--- config.mk ---
export PLATFORM = ihp-sg13g2
export DESIGN_NAME = instruction_fetch
export DESIGN_NICKNAME = d
export VERILOG_FILES = /design/src/rtl/instruction_fetch_pkg.sv /design/src/rtl/instruction_fetch.sv
export SDC_FILE = /design/constraint.sdc
export NUM_CORES = 1
export LEC_CHECK = 0
export ABC_AREA = 0
export ABC_CLOCK_PERIOD_IN_PS = 2200
export BUFFER_PORTS_ARGS = -buffer_cell sg13g2_buf_2
export CAP_MARGIN = 20
export CELL_PAD_IN_SITES_DETAIL_PLACEMENT = 0
export CELL_PAD_IN_SITES_GLOBAL_PLACEMENT = 2
export CORE_UTILIZATION = 30
export DETAILED_ROUTE_END_ITERATION = 10
export GPL_TIMING_DRIVEN = 0
export MAX_ROUTING_LAYER = Metal4
export PLACE_DENSITY = 0.68
export SLEW_MARGIN = 20
export SYNTH_ARGS = -nofsm -noshare
export SYNTH_HDL_FRONTEND = slang
export SYNTH_SLANG_ARGS = --single-unit
--- constraint.sdc ---
create_clock -name clock -period 2.2 [get_ports clock]
set_input_delay 0.33 -clock clock [delete_from_list [all_inputs] [get_ports clock]]
set_output_delay 0.33 -clock clock [all_outputs]
set_load 0.01 [all_outputs]
--- src/rtl/instruction_fetch_pkg.sv ---
// Shared processor definitions: word width, reset fetch address and the
// fetch FSM state encoding (also consumed by control_unit).
package instruction_fetch_pkg;

  localparam int WORD_W = 16;

  typedef logic [WORD_W-1:0] word_t;

  localparam word_t RESET_PC_DEFAULT = 16'h0000;

  typedef enum logic [1:0] {
    ST_IDLE  = 2'd0,
    ST_FETCH = 2'd1,
    ST_HOLD  = 2'd2
  } fetch_state_t;

endpackage

--- src/rtl/instruction_fetch.sv ---
// Instruction fetch unit: issues one memory read at a time, holds the
// returned word for control_unit, and handles branch redirects that may
// arrive while a read is still outstanding.
//
//   state | meaning
//   IDLE  | one cycle after reset, pc settles (may take a branch)
//   FETCH | mem_req high, waiting for mem_ack at mem_addr
//   HOLD  | instr_valid high, waiting for instr_ready or a branch
module instruction_fetch
  import instruction_fetch_pkg::*;
#(
  parameter logic [WORD_W-1:0] RESET_PC = RESET_PC_DEFAULT
) (
  input  logic              clock,
  input  logic              clear,
  output logic              mem_req,
  output logic [WORD_W-1:0] mem_addr,
  input  logic              mem_ack,
  input  logic [WORD_W-1:0] mem_data,
  output logic [WORD_W-1:0] instr,
  output logic [WORD_W-1:0] instr_pc,
  output logic              instr_valid,
  input  logic              instr_ready,
  input  logic              branch_taken,
  input  logic [WORD_W-1:0] branch_target
);

  fetch_state_t      state;
  fetch_state_t      state_next;
  logic [WORD_W-1:0] pc;
  // Set when a branch lands while a read is in flight; that read's data
  // must be thrown away when its ack finally arrives.
  logic              drop;

  // State register.
  always_ff @(posedge clock or negedge clear) begin
    if (!clear) state <= ST_IDLE;
    else        state <= state_next;
  end

  // Next-state decode.
  always_comb begin
    state_next = state;
    case (state)
      ST_IDLE:  state_next = ST_FETCH;
      ST_FETCH: if (mem_ack && !drop && !branch_taken) state_next = ST_HOLD;
      ST_HOLD:  if (instr_ready || branch_taken) state_next = ST_FETCH;
      default:  state_next = ST_IDLE;
    endcase
  end

  // Handshake outputs are pure functions of the state.
  always_comb begin
    mem_req     = (state == ST_FETCH);
    instr_valid = (state == ST_HOLD);
  end

  // Program counter, request address, held instruction and drop flag.
  // mem_addr is only rewritten when a new request starts, so it stays
  // constant for the lifetime of each request.
  always_ff @(posedge clock or negedge clear) begin
    if (!clear) begin
      pc       <= RESET_PC;
      mem_addr <= '0;
      instr    <= '0;
      instr_pc <= '0;
      drop     <= 1'b0;
    end else begin
      case (state)
        ST_IDLE: begin
          if (branch_taken) begin
            pc       <= branch_target;
            mem_addr <= branch_target;
          end else begin
            mem_addr <= pc;
          end
        end
        ST_FETCH: begin
          if (mem_ack) begin
            if (branch_taken) begin
              pc       <= branch_target;
              mem_addr <= branch_target;
              drop     <= 1'b0;
            end else if (drop) begin
              drop     <= 1'b0;
              mem_addr <= pc;
            end else begin
              instr    <= mem_data;
              instr_pc <= mem_addr;
              pc       <= mem_addr + 16'd1;
            end
          end else if (branch_taken) begin
            pc   <= branch_target;
            drop <= 1'b1;
          end
        end
        ST_HOLD: begin
          if (branch_taken) begin
            pc       <= branch_target;
            mem_addr <= branch_target;
          end else if (instr_ready) begin
            mem_addr <= pc;
          end
        end
        default: ;
      endcase
    end
  end

endmodule

# Yosys cells after proc, flatten, opt, wreduce, memory -nomap -nowiden
# Index checks and enable logic that the tools add are counted.
# totals
ff_bits	67
output_inout_bits	50
# classes
n_addsub	1
eq_ne	8
muxes	16
n_bitwise	2
n_reduce_logical	15
# ops
op	count
$mux 16	9
$pmux 16 s3	1
$pmux 16 s2	1
$add 16x1->16 const B	1
$reduce_and 4->1	2
$ne 2x1->1 const B	3
$ne 3x1->1 const B	2
$pmux 2 s3	1
$reduce_and 2->1	3
$mux 2	2
$ne 4x4->1 const B	1
$reduce_bool 2->1	2
$reduce_bool 3->1	1
$eq 2x1->1 const B	1
$eq 2x2->1 const B	1
$logic_and 1x1->1	2
$logic_not 1->1	2
$logic_not 2->1	1
$mux 1	2
$not 1->1	2
$reduce_or 2->1	1
$logic_or 1x1->1	1

# Depth between registers and ports, before layout
# Gate-level depths: netlist (run 1).
# depth
depth_word	5
depth_mapped	6

# Worst setup path after synthesis (run 1)
# Ideal clock, no wire load.
# synth_path
path_kind	input -> register
start	input branch_taken
end	register mem_addr[9]
setup_ps	123
arrival_time_ps	956
required_ps	2077
slack_ps	1121
cell_stages	6
path_buffers	3
path_cell_list	buf_4 > inv_1 > a22oi_1 > buf_4 > buf_8 > mux2_2
# synth_between
elab_chain_cells	3
elab_cells_between_ends	8
cone_classes	eq/ne (2); mux (5); reduce/logical (1)
# synth_rtl
element	line_no	rtl
start: declaration	instruction_fetch.sv:24	input logic branch_taken,
$mux 16	instruction_fetch.sv:80	if (branch_taken) begin
$mux 16	instruction_fetch.sv:79	if (mem_ack) begin
$pmux 16 s3	instruction_fetch.sv:69	case (state)
end signal: assignment	instruction_fetch.sv:73	mem_addr <= branch_target;
end signal: assignment	instruction_fetch.sv:75	mem_addr <= pc;
end signal: assignment	instruction_fetch.sv:82	mem_addr <= branch_target;
end: declaration	instruction_fetch.sv:17	output logic [WORD_W-1:0] mem_addr,
# Several ways; a longest one is shown, not always the timed one. The select of a mux whose other input is x is not followed.
# A chain may end at the register's enable or synchronous reset.

# Worst setup path in the final report (run 1)
# layout_path
start	register state[1]
end	register pc[10]
# layout_between
elab_chain_cells	4
elab_cells_between_ends	8
cone_classes	eq/ne (3); mux (1); reduce/logical (4)
# layout_rtl
element	line_no	rtl
start: declaration	instruction_fetch.sv:28	fetch_state_t state;
start signal: assignment	instruction_fetch.sv:38	else state <= state_next;
$eq 2x2->1 / $logic_not 2->1 (equally long branches)	instruction_fetch.sv:69	
$reduce_or 2->1 (no source line)	--	
$reduce_bool 2->1 (no source line)	--	
$reduce_and 2->1 (no source line)	--	
end signal: assignment	instruction_fetch.sv:72	pc <= branch_target;
end signal: assignment	instruction_fetch.sv:81	pc <= branch_target;
end signal: assignment	instruction_fetch.sv:90	pc <= mem_addr + 16'd1;
end: declaration	instruction_fetch.sv:30	logic [WORD_W-1:0] pc;
# Several ways; a longest one is shown, not always the timed one.

==> PnR_summary.wiki, run 1 <==
{| class="wikitable"
! Metric !! Value
|-
| Max-Slew Margin vs Limit || 0.873
|-
| Detail-routed net length per standard cell || 32.0 µm
|-
| Count of max-cap constraint violations || 0
|-
| Register-to-Register Setup Slack || 740 ps
|-
| Combinational fraction of design power || 0.249
|-
| Number of instances in the synthesized netlist || 259
|-
| Endpoint of the worst hold-timing path || drop
|-
| IO Pins || 87
|-
| Total routing resource utilization after global routing || 0.0835
|-
| Kind of path behind the tightest hold check || primary input to flip-flop
|-
| Capture point of the worst reg-to-reg path || pc[10]
|-
| WL Metal2 || 7.37 mm
|-
| # setup viols final || 0
|-
| Antenna viol nets, final || 0
|-
| Floorplan die area || 29800 µm²
|-
| Starting density of the core || 0.304
|-
| Leak || 766 nW
|-
| Wire length on Metal4 || 52 µm
|-
| Longest Clk Path Bufs || 2
|-
| Worst hold-check slack || 151 ps
|-
| First drt pass iteration count || 4
|-
| Startpoint types || flip-flop
|-
| Overflow left after global routing || 0
|-
| Post-Route Setup TNS || 0 ps
|-
| Post-synth design cell area || 5690 µm²
|-
| Total power density per cell area || 674 nW/µm²
|-
| CP Data Arrival Time || 1660 ps
|-
| Post-synth net total || 296
|-
| Placed cell count || 366
|-
| Via count of the first global-routing pass || 2553
|-
| Clk root buf || sg13g2_buf_4
|-
| Most numerous cell in the Yosys netlist || sg13g2_dfrbpq_1
|-
| CP startpoint || state[1]
|-
| Fraction of power spent switching nets || 0.246
|-
| Post-layout power || 4.77 mW
|-
| Count of state elements after synthesis || 67
|-
| Area inside the core boundary || 18700 µm²
|-
| Portion of the post-synthesis area used by sequential elements || 0.577
|-
| CTS HTree Levels || 4
|-
| Fraction of power consumed by sequential logic || 0.556
|-
| # nets final || 422
|-
| Count of non-filler cells in the finished layout || 396
|-
| Share of final-layout standard cells stronger than drive strength 1 || 0.298
|-
| Setup fix buffers added after clock tree synthesis || 0
|-
| Required time of the worst setup path || 2390 ps
|-
| Wire length of the first global-routing pass || 19.1 mm
|-
| Detail Placement HPWL || 9.90 mm
|-
| Number of rows in the core area || 36
|-
| Maximum fanout count along the critical path || 8
|-
| Metal3 wirelength from detailed routing || 5.25 mm
|-
| Mean number of vias per cell || 5.75
|-
| Post-route fraction of the period consumed by the critical path || 0.665
|-
| Final routed wirelength across all metal layers || 12.7 mm
|-
| Status || complete, but fails checks
|-
| Most used standard cells in the synthesized netlist || 67 x sg13g2_dfrbpq_1, 54 x sg13g2_mux2_1, 17 x sg13g2_inv_1, 17 x sg13g2_o21ai_1
|-
| Shortest clock period the worst path allows after layout || 1460 ps
|-
| Well tap count || 0
|-
| Endpoint kind of the worst setup timing path || flip-flop
|-
| Worst setup margin || 737 ps
|-
| Post-cts sizing count || 0
|-
| Worst VDD drop || 0.00325 V
|-
| Count of hold-fix buffers inserted at cts || 0
|-
| Critical path class || flip-flop to flip-flop
|-
| Minimum setup slack after placement || 527 ps
|-
| Least-Margin Pin Slew || 317 ps
|-
| Via total after detailed routing || 2278
|-
| Horizontal die dimension || 173 µm
|-
| Antenna violations before repair || 0
|-
| Cell type with the highest aggregate area in the netlist || sg13g2_dfrbpq_1
|-
| Unrepaired setup endpoints after global routing || false
|-
| Maximum number of pins on one net before global-route repair || 17
|-
| Die Ht || 173 µm
|-
| Number of pins exceeding their max-slew limit in the final report || 0
|-
| First DRT Iteration DRCs || 112
|-
| Count of input and output buffers || 85
|-
| Clock tree from TritonCTS || built
|-
| Synth area leaders || sg13g2_dfrbpq_1 58%, sg13g2_mux2_1 17%, sg13g2_xnor2_1 3.1%
|-
| Clock tree sinks || 67
|-
| Area growth, synth to finish || 24.5%
|-
| Yosys warning count || 1
|-
| Max-fanout violation count || 1
|-
| Post-CTS clock slew at the launch and capture registers of the worst setup and hold paths || 30 ps
|-
| Synthesized area per cell || 22.0 µm²
|-
| Number of different library cells in the post-synthesis netlist || 29
|-
| Remaining DRCs || 0
|-
| Switching power of the nets || 1.17 mW
|-
| Clk network pwr share || 0.195
|-
| Clock skew after layout || 6.43 ps
|-
| Source-to-sink clock delay at the later pin of the worst-skew pair || 330 ps
|-
| Cell-internal power || 3.60 mW
|-
| Most used flip-flop cell after synthesis || sg13g2_dfrbpq_1
|-
| Hold Path Origin || mem_ack
|-
| Crit Reg-Reg Startpoint || state[1]
|-
| Violated checks || fanout limit
|-
| Worst hold path stage count || 2
|-
| Final GP Congestion || 0.573
|-
| Depth of the worst register-to-register path || 7
|-
| Hold Violations, Final || 0
|-
| Area share of the largest cell type after synthesis || 0.577
|-
| Maximum clock frequency || 684 MHz
|-
| Total of fill cells in the finished design || 1197
|-
| CTS buffer count || 17
|-
| Ant. Diodes || 0
|}
layer usage:
metal   share of wire  track usage
Metal4         0.0041            0
Metal2           0.58        0.158
Metal3           0.41       0.0904
Metal5              0            -
stage by stage:
step	util	cell area (µm²)
final	0.379	7080
after detailed placement	0.354	6620
after CTS	0.379	7080
after floorplan	-	5690
after global placement	0.346	6460
after global routing	0.379	7080
state kept, by name (all words and copies together) (netlist names):
register,flops
instr_pc,16
pc,16
mem_addr,16
drop,1
instr,16
state,2
critical path, cell delays in order (launching register included):
cell             delay (ps)
sg13g2_dfrbpq_1         200
sg13g2_nand2b_1         140
sg13g2_nor3_2           140
sg13g2_buf_4            140
sg13g2_buf_1            230
sg13g2_buf_8            140
sg13g2_buf_1            210
sg13g2_a221oi_1         120
cell type report:
class                   instances  area, µm²  area share
flip-flops and latches         67       3280       0.463
multi-input cells             161       2110       0.298
repair buffers                107        931       0.131
clock buffers                  17        392      0.0553
plain buffers                  14        205      0.0290
inverters                      17       92.5      0.0131
clock inverters                13       70.8     0.00999
logic make-up (layout without fill, tap and decap cells):
kind of cell              Yosys count  in the layout  synth area share
DFF                                67             67             0.577
buffers and inverters              31            168            0.0523
and+or+nand+nor                    51             51            0.0801
xor gates and xnor gates           14             14            0.0357
AOI/OAI and AO/OA                  40             40            0.0755
muxes                              56             56             0.179
worst max path at each step:
| stage | endpoint | slack [ps] | depth (start not counted) |
|---|---|---|---|
| after global placement | instr_pc[14] | 740 | 1 |
| after global routing | pc[10] | 600 | 7 |
| after floorplan | mem_addr[9] | 1120 | 6 |
| after detailed placement | pc[10] | 530 | 8 |
| after CTS | pc[10] | 690 | 7 |
| final | pc[10] | 740 | 7 |
placed cells by master, fill, tap and decap left out, types with 2 or more instances in the layout:
cell,n
sg13g2_xnor2_1,12
sg13g2_nor4_1,4
sg13g2_nand4_1,4
sg13g2_xor2_1,2
sg13g2_dfrbpq_1,67
sg13g2_buf_1,24
sg13g2_mux2_2,2
sg13g2_nor2b_1,2
sg13g2_a221oi_1,8
sg13g2_buf_8,19
sg13g2_o21ai_1,17
sg13g2_nand2b_1,4
sg13g2_nor2_1,12
sg13g2_buf_4,8
sg13g2_inv_1,30
sg13g2_a21oi_1,4
sg13g2_a22oi_1,9
sg13g2_a21o_1,2
sg13g2_buf_2,87
sg13g2_nand3_1,4
sg13g2_mux2_1,54
sg13g2_nand2_1,12
sg13g2_nor3_1,3
power by group through the flow:
stage | clock network (mW) | logic [mW] | registers (mW)
4_1_cts | 0.946 | 1.22 | 2.66
2_1_floorplan | 0 | 0.608 | 2.68
3_5_place_dp | 0 | 1.21 | 2.68
6_report | 0.929 | 1.19 | 2.65
5_1_grt | 0.999 | 1.31 | 2.72
3_3_place_gp | 0 | 1.18 | 2.67
Power figures use the tool's default switching activity.
==> run 2, diff against run 1 <==
- ABC_CLOCK_PERIOD_IN_PS: 2200 -> 1350
- clock period: 2.2 -> 1.35 ns (I/O delays scaled with it)
==> PnR_summary.wiki, run 2 (synthesized netlist as in run 1, its figures left out) <==
{| class="wikitable"
! Metric !! Value
|-
| Clk root buf || sg13g2_buf_4
|-
| Via count of the first global-routing pass || 2553 (unchanged)
|-
| Endpoint of the worst hold-timing path || drop
|-
| Unrepaired setup endpoints after global routing || false
|-
| Starting density of the core || 0.304 (unchanged)
|-
| Critical path class || flip-flop to flip-flop
|-
| Count of max-cap constraint violations || 0 (unchanged)
|-
| Overflow left after global routing || 0 (unchanged)
|-
| Hold Path Origin || mem_ack
|-
| Instance area after placement || 6620 µm² (unchanged)
|-
| Die Ht || 173 µm (unchanged)
|-
| Violated checks || fanout limit
|-
| Final routed wirelength across all metal layers || 12.7 mm (+0.45%)
|-
| Source-to-sink clock delay at the later pin of the worst-skew pair || 330 ps (about the same)
|-
| Worst VDD drop || 0.00583 V (+79%)
|-
| Capture point of the worst reg-to-reg path || pc[14]
|-
| Depth of the worst register-to-register path || 6 (-1)
|-
| # setup viols final || 0 (unchanged)
|-
| Floorplan die area || 29800 µm² (unchanged)
|-
| Count of hold-fix buffers inserted at cts || 0 (unchanged)
|-
| First DRT Iteration DRCs || 112 (unchanged)
|-
| Leak || 765 nW (-0.16%)
|-
| Startpoint types || flip-flop
|-
| Required time of the worst setup path || 1540 ps (-850 ps)
|-
| Remaining DRCs || 0 (unchanged)
|-
| Total routing resource utilization after global routing || 0.0835 (unchanged)
|-
| Worst setup margin || 85.7 ps (-652 ps)
|-
| Share of final-layout standard cells stronger than drive strength 1 || 0.318 (+0.0202)
|-
| Most common library cell in the layout ignoring fill and taps || sg13g2_buf_2
|-
| Antenna violations before repair || 0 (unchanged)
|-
| Cell chain of the critical path || nand4_1 -> buf_4 -> buf_1 -> nor4_1 -> xnor2_1 -> a221oi_1
|-
| Area inside the core boundary || 18700 µm² (unchanged)
|-
| Master of the slowest instance on the critical path || sg13g2_dfrbpq_1
|-
| Post-Layout Inst Area || 7110 µm² (+0.41%)
|-
| Total power density per cell area || 1100 nW/µm² (+63%)
|-
| Final GP Congestion || 0.573 (unchanged)
|-
| Post-CTS clock slew at the launch and capture registers of the worst setup and hold paths || 30 ps (about the same)
|-
| Detail-routed net length per standard cell || 32.2 µm (+0.45%)
|-
| Ant. Diodes || 0 (unchanged)
|-
| Setup fix buffers added after clock tree synthesis || 0 (unchanged)
|-
| Leading cell types in the layout, fill and taps excluded || 90 x sg13g2_buf_2, 64 x sg13g2_dfrbpq_1, 54 x sg13g2_mux2_1
|-
| Worst hold path stage count || 2 (unchanged)
|-
| CP Data Arrival Time || 1450 ps (-210 ps)
|-
| Critical path's largest stage delay || 240 ps (about the same)
|-
| Number of pins exceeding their max-slew limit in the final report || 0 (unchanged)
|-
| CTS HTree Levels || 4 (unchanged)
|-
| Well tap count || 0 (unchanged)
|-
| Clock skew after layout || 6.36 ps (-0.0747 ps)
|-
| Least-Margin Pin Slew || 317 ps (-0.0594 ps)
|-
| Clock tree from TritonCTS || built
|-
| Crit Reg-Reg Startpoint || mem_addr[3]
|-
| Shortest clock period the worst path allows after layout || 1260 ps (-198 ps)
|-
| Max-Slew Margin vs Limit || 0.873 (about the same)
|-
| IO Pins || 87 (unchanged)
|-
| Maximum number of pins on one net before global-route repair || 17 (unchanged)
|-
| # nets final || 422 (unchanged)
|-
| CP startpoint || mem_addr[3]
|-
| Minimum setup slack after placement || -195 ps (-723 ps)
|-
| Area growth, synth to finish || 25.0%
|-
| Endpoint kind of the worst setup timing path || flip-flop
|-
| Longest Clk Path Bufs || 2 (unchanged)
|-
| Maximum clock frequency || 791 MHz (+16%)
|-
| Number of rows in the core area || 36 (unchanged)
|-
| Wire length of the first global-routing pass || 19.1 mm (unchanged)
|-
| Antenna viol nets, final || 0 (unchanged)
|-
| Detail Placement HPWL || 9.90 mm (unchanged)
|-
| Max-fanout violation count || 1 (unchanged)
|-
| Hold Violations, Final || 0 (unchanged)
|-
| Post-route fraction of the period consumed by the critical path || 0.937 (+0.272)
|-
| Mean number of vias per cell || 5.75 (unchanged)
|-
| First drt pass iteration count || 4 (unchanged)
|-
| Kind of path behind the tightest hold check || primary input to flip-flop
|-
| Via total after detailed routing || 2278 (unchanged)
|-
| CTS buffer count || 17 (unchanged)
|-
| Horizontal die dimension || 173 µm (unchanged)
|-
| Maximum fanout count along the critical path || 8 (unchanged)
|-
| Worst hold-check slack || 24.3 ps (-127 ps)
|-
| Clock tree sinks || 67 (unchanged)
|-
| Status || complete, but fails checks
|-
| Register-to-Register Setup Slack || 90 ps (-650 ps)
|-
| Count of input and output buffers || 85 (unchanged)
|-
| Post-layout power || 7.80 mW (+63%)
|}
run 2: changes by cell type in the layout (fill, tap and decap cells not counted):
cell / previous run / this run
sg13g2_buf_1: 24 / 20
sg13g2_buf_2: 87 / 90
sg13g2_dfrbpq_1: 67 / 64
sg13g2_dfrbpq_2: 0 / 3
sg13g2_buf_4: 8 / 9
sg13g2_nor4_1: 4 / 3
sg13g2_nor4_2: 0 / 1
run 2: stage by stage:
| stage | TNS, ps | util | cells |
|---|---|---|---|
| 4_1_cts | 0 | 0.379 | 396 |
| 3_5_place_dp | -1430 | 0.354 | 366 |
| 3_3_place_gp | 0 | 0.346 | 344 |
| 2_1_floorplan | 0 | - | 259 |
| 6_report | 0 | 0.381 | 396 |
| 5_1_grt | 0 | 0.381 | 396 |
run 2: power by group:
part           switching [mW]  total, mW  internal [mW]
Combinational           0.855       1.95           1.10
Sequential              0.470       4.34           3.87
Clock                   0.586       1.51          0.921
Total                    1.91       7.80           5.88
run 2: cell type report:
type                       instances  area (µm²)
sequential                        67        3290
buffer                            14         205
inverter                          17        92.5
multi-input combinational        161        2120
fill                            1195       11600
clock buffer                      17         392
clock inverter                    13        70.8
timing repair buffer             107         943
run 2: worst max path at each step:
stage          slack (ps)      endpoint  cells past startpoint
2_1_floorplan         340        pc[14]                      5
4_1_cts                30  mem_addr[12]                      7
5_1_grt                20         pc[9]                      6
3_3_place_gp           20  instr_pc[14]                      1
6_report               90        pc[14]                      6
3_5_place_dp         -200        pc[10]                      8
run 2: metal layers:
metal,vias to the layer above,routed length [µm],part of all wire,global-route usage
Metal1,1238,-,-,-
Metal2,1020,7450,0.58,0.158
Metal3,20,5240,0.41,0.0904
Metal4,0,43,0.0034,0
Metal5,-,0,0,-
run 2: critical path, delay by kind of cell (launching register included):
kind | cells | cell delay [ps]
AOI/OAI and AO/OA | 1 | 150
DFF | 1 | 240
buffers and inverters | 2 | 260
xor gates and xnor gates | 1 | 110
and+or+nand+nor | 2 | 350
run 2: what timing repair did:
item                       in CTS  in global routing
gates resized for setup         2                  7
setup endpoints to repair       8                 15
pin swaps                       0                  0
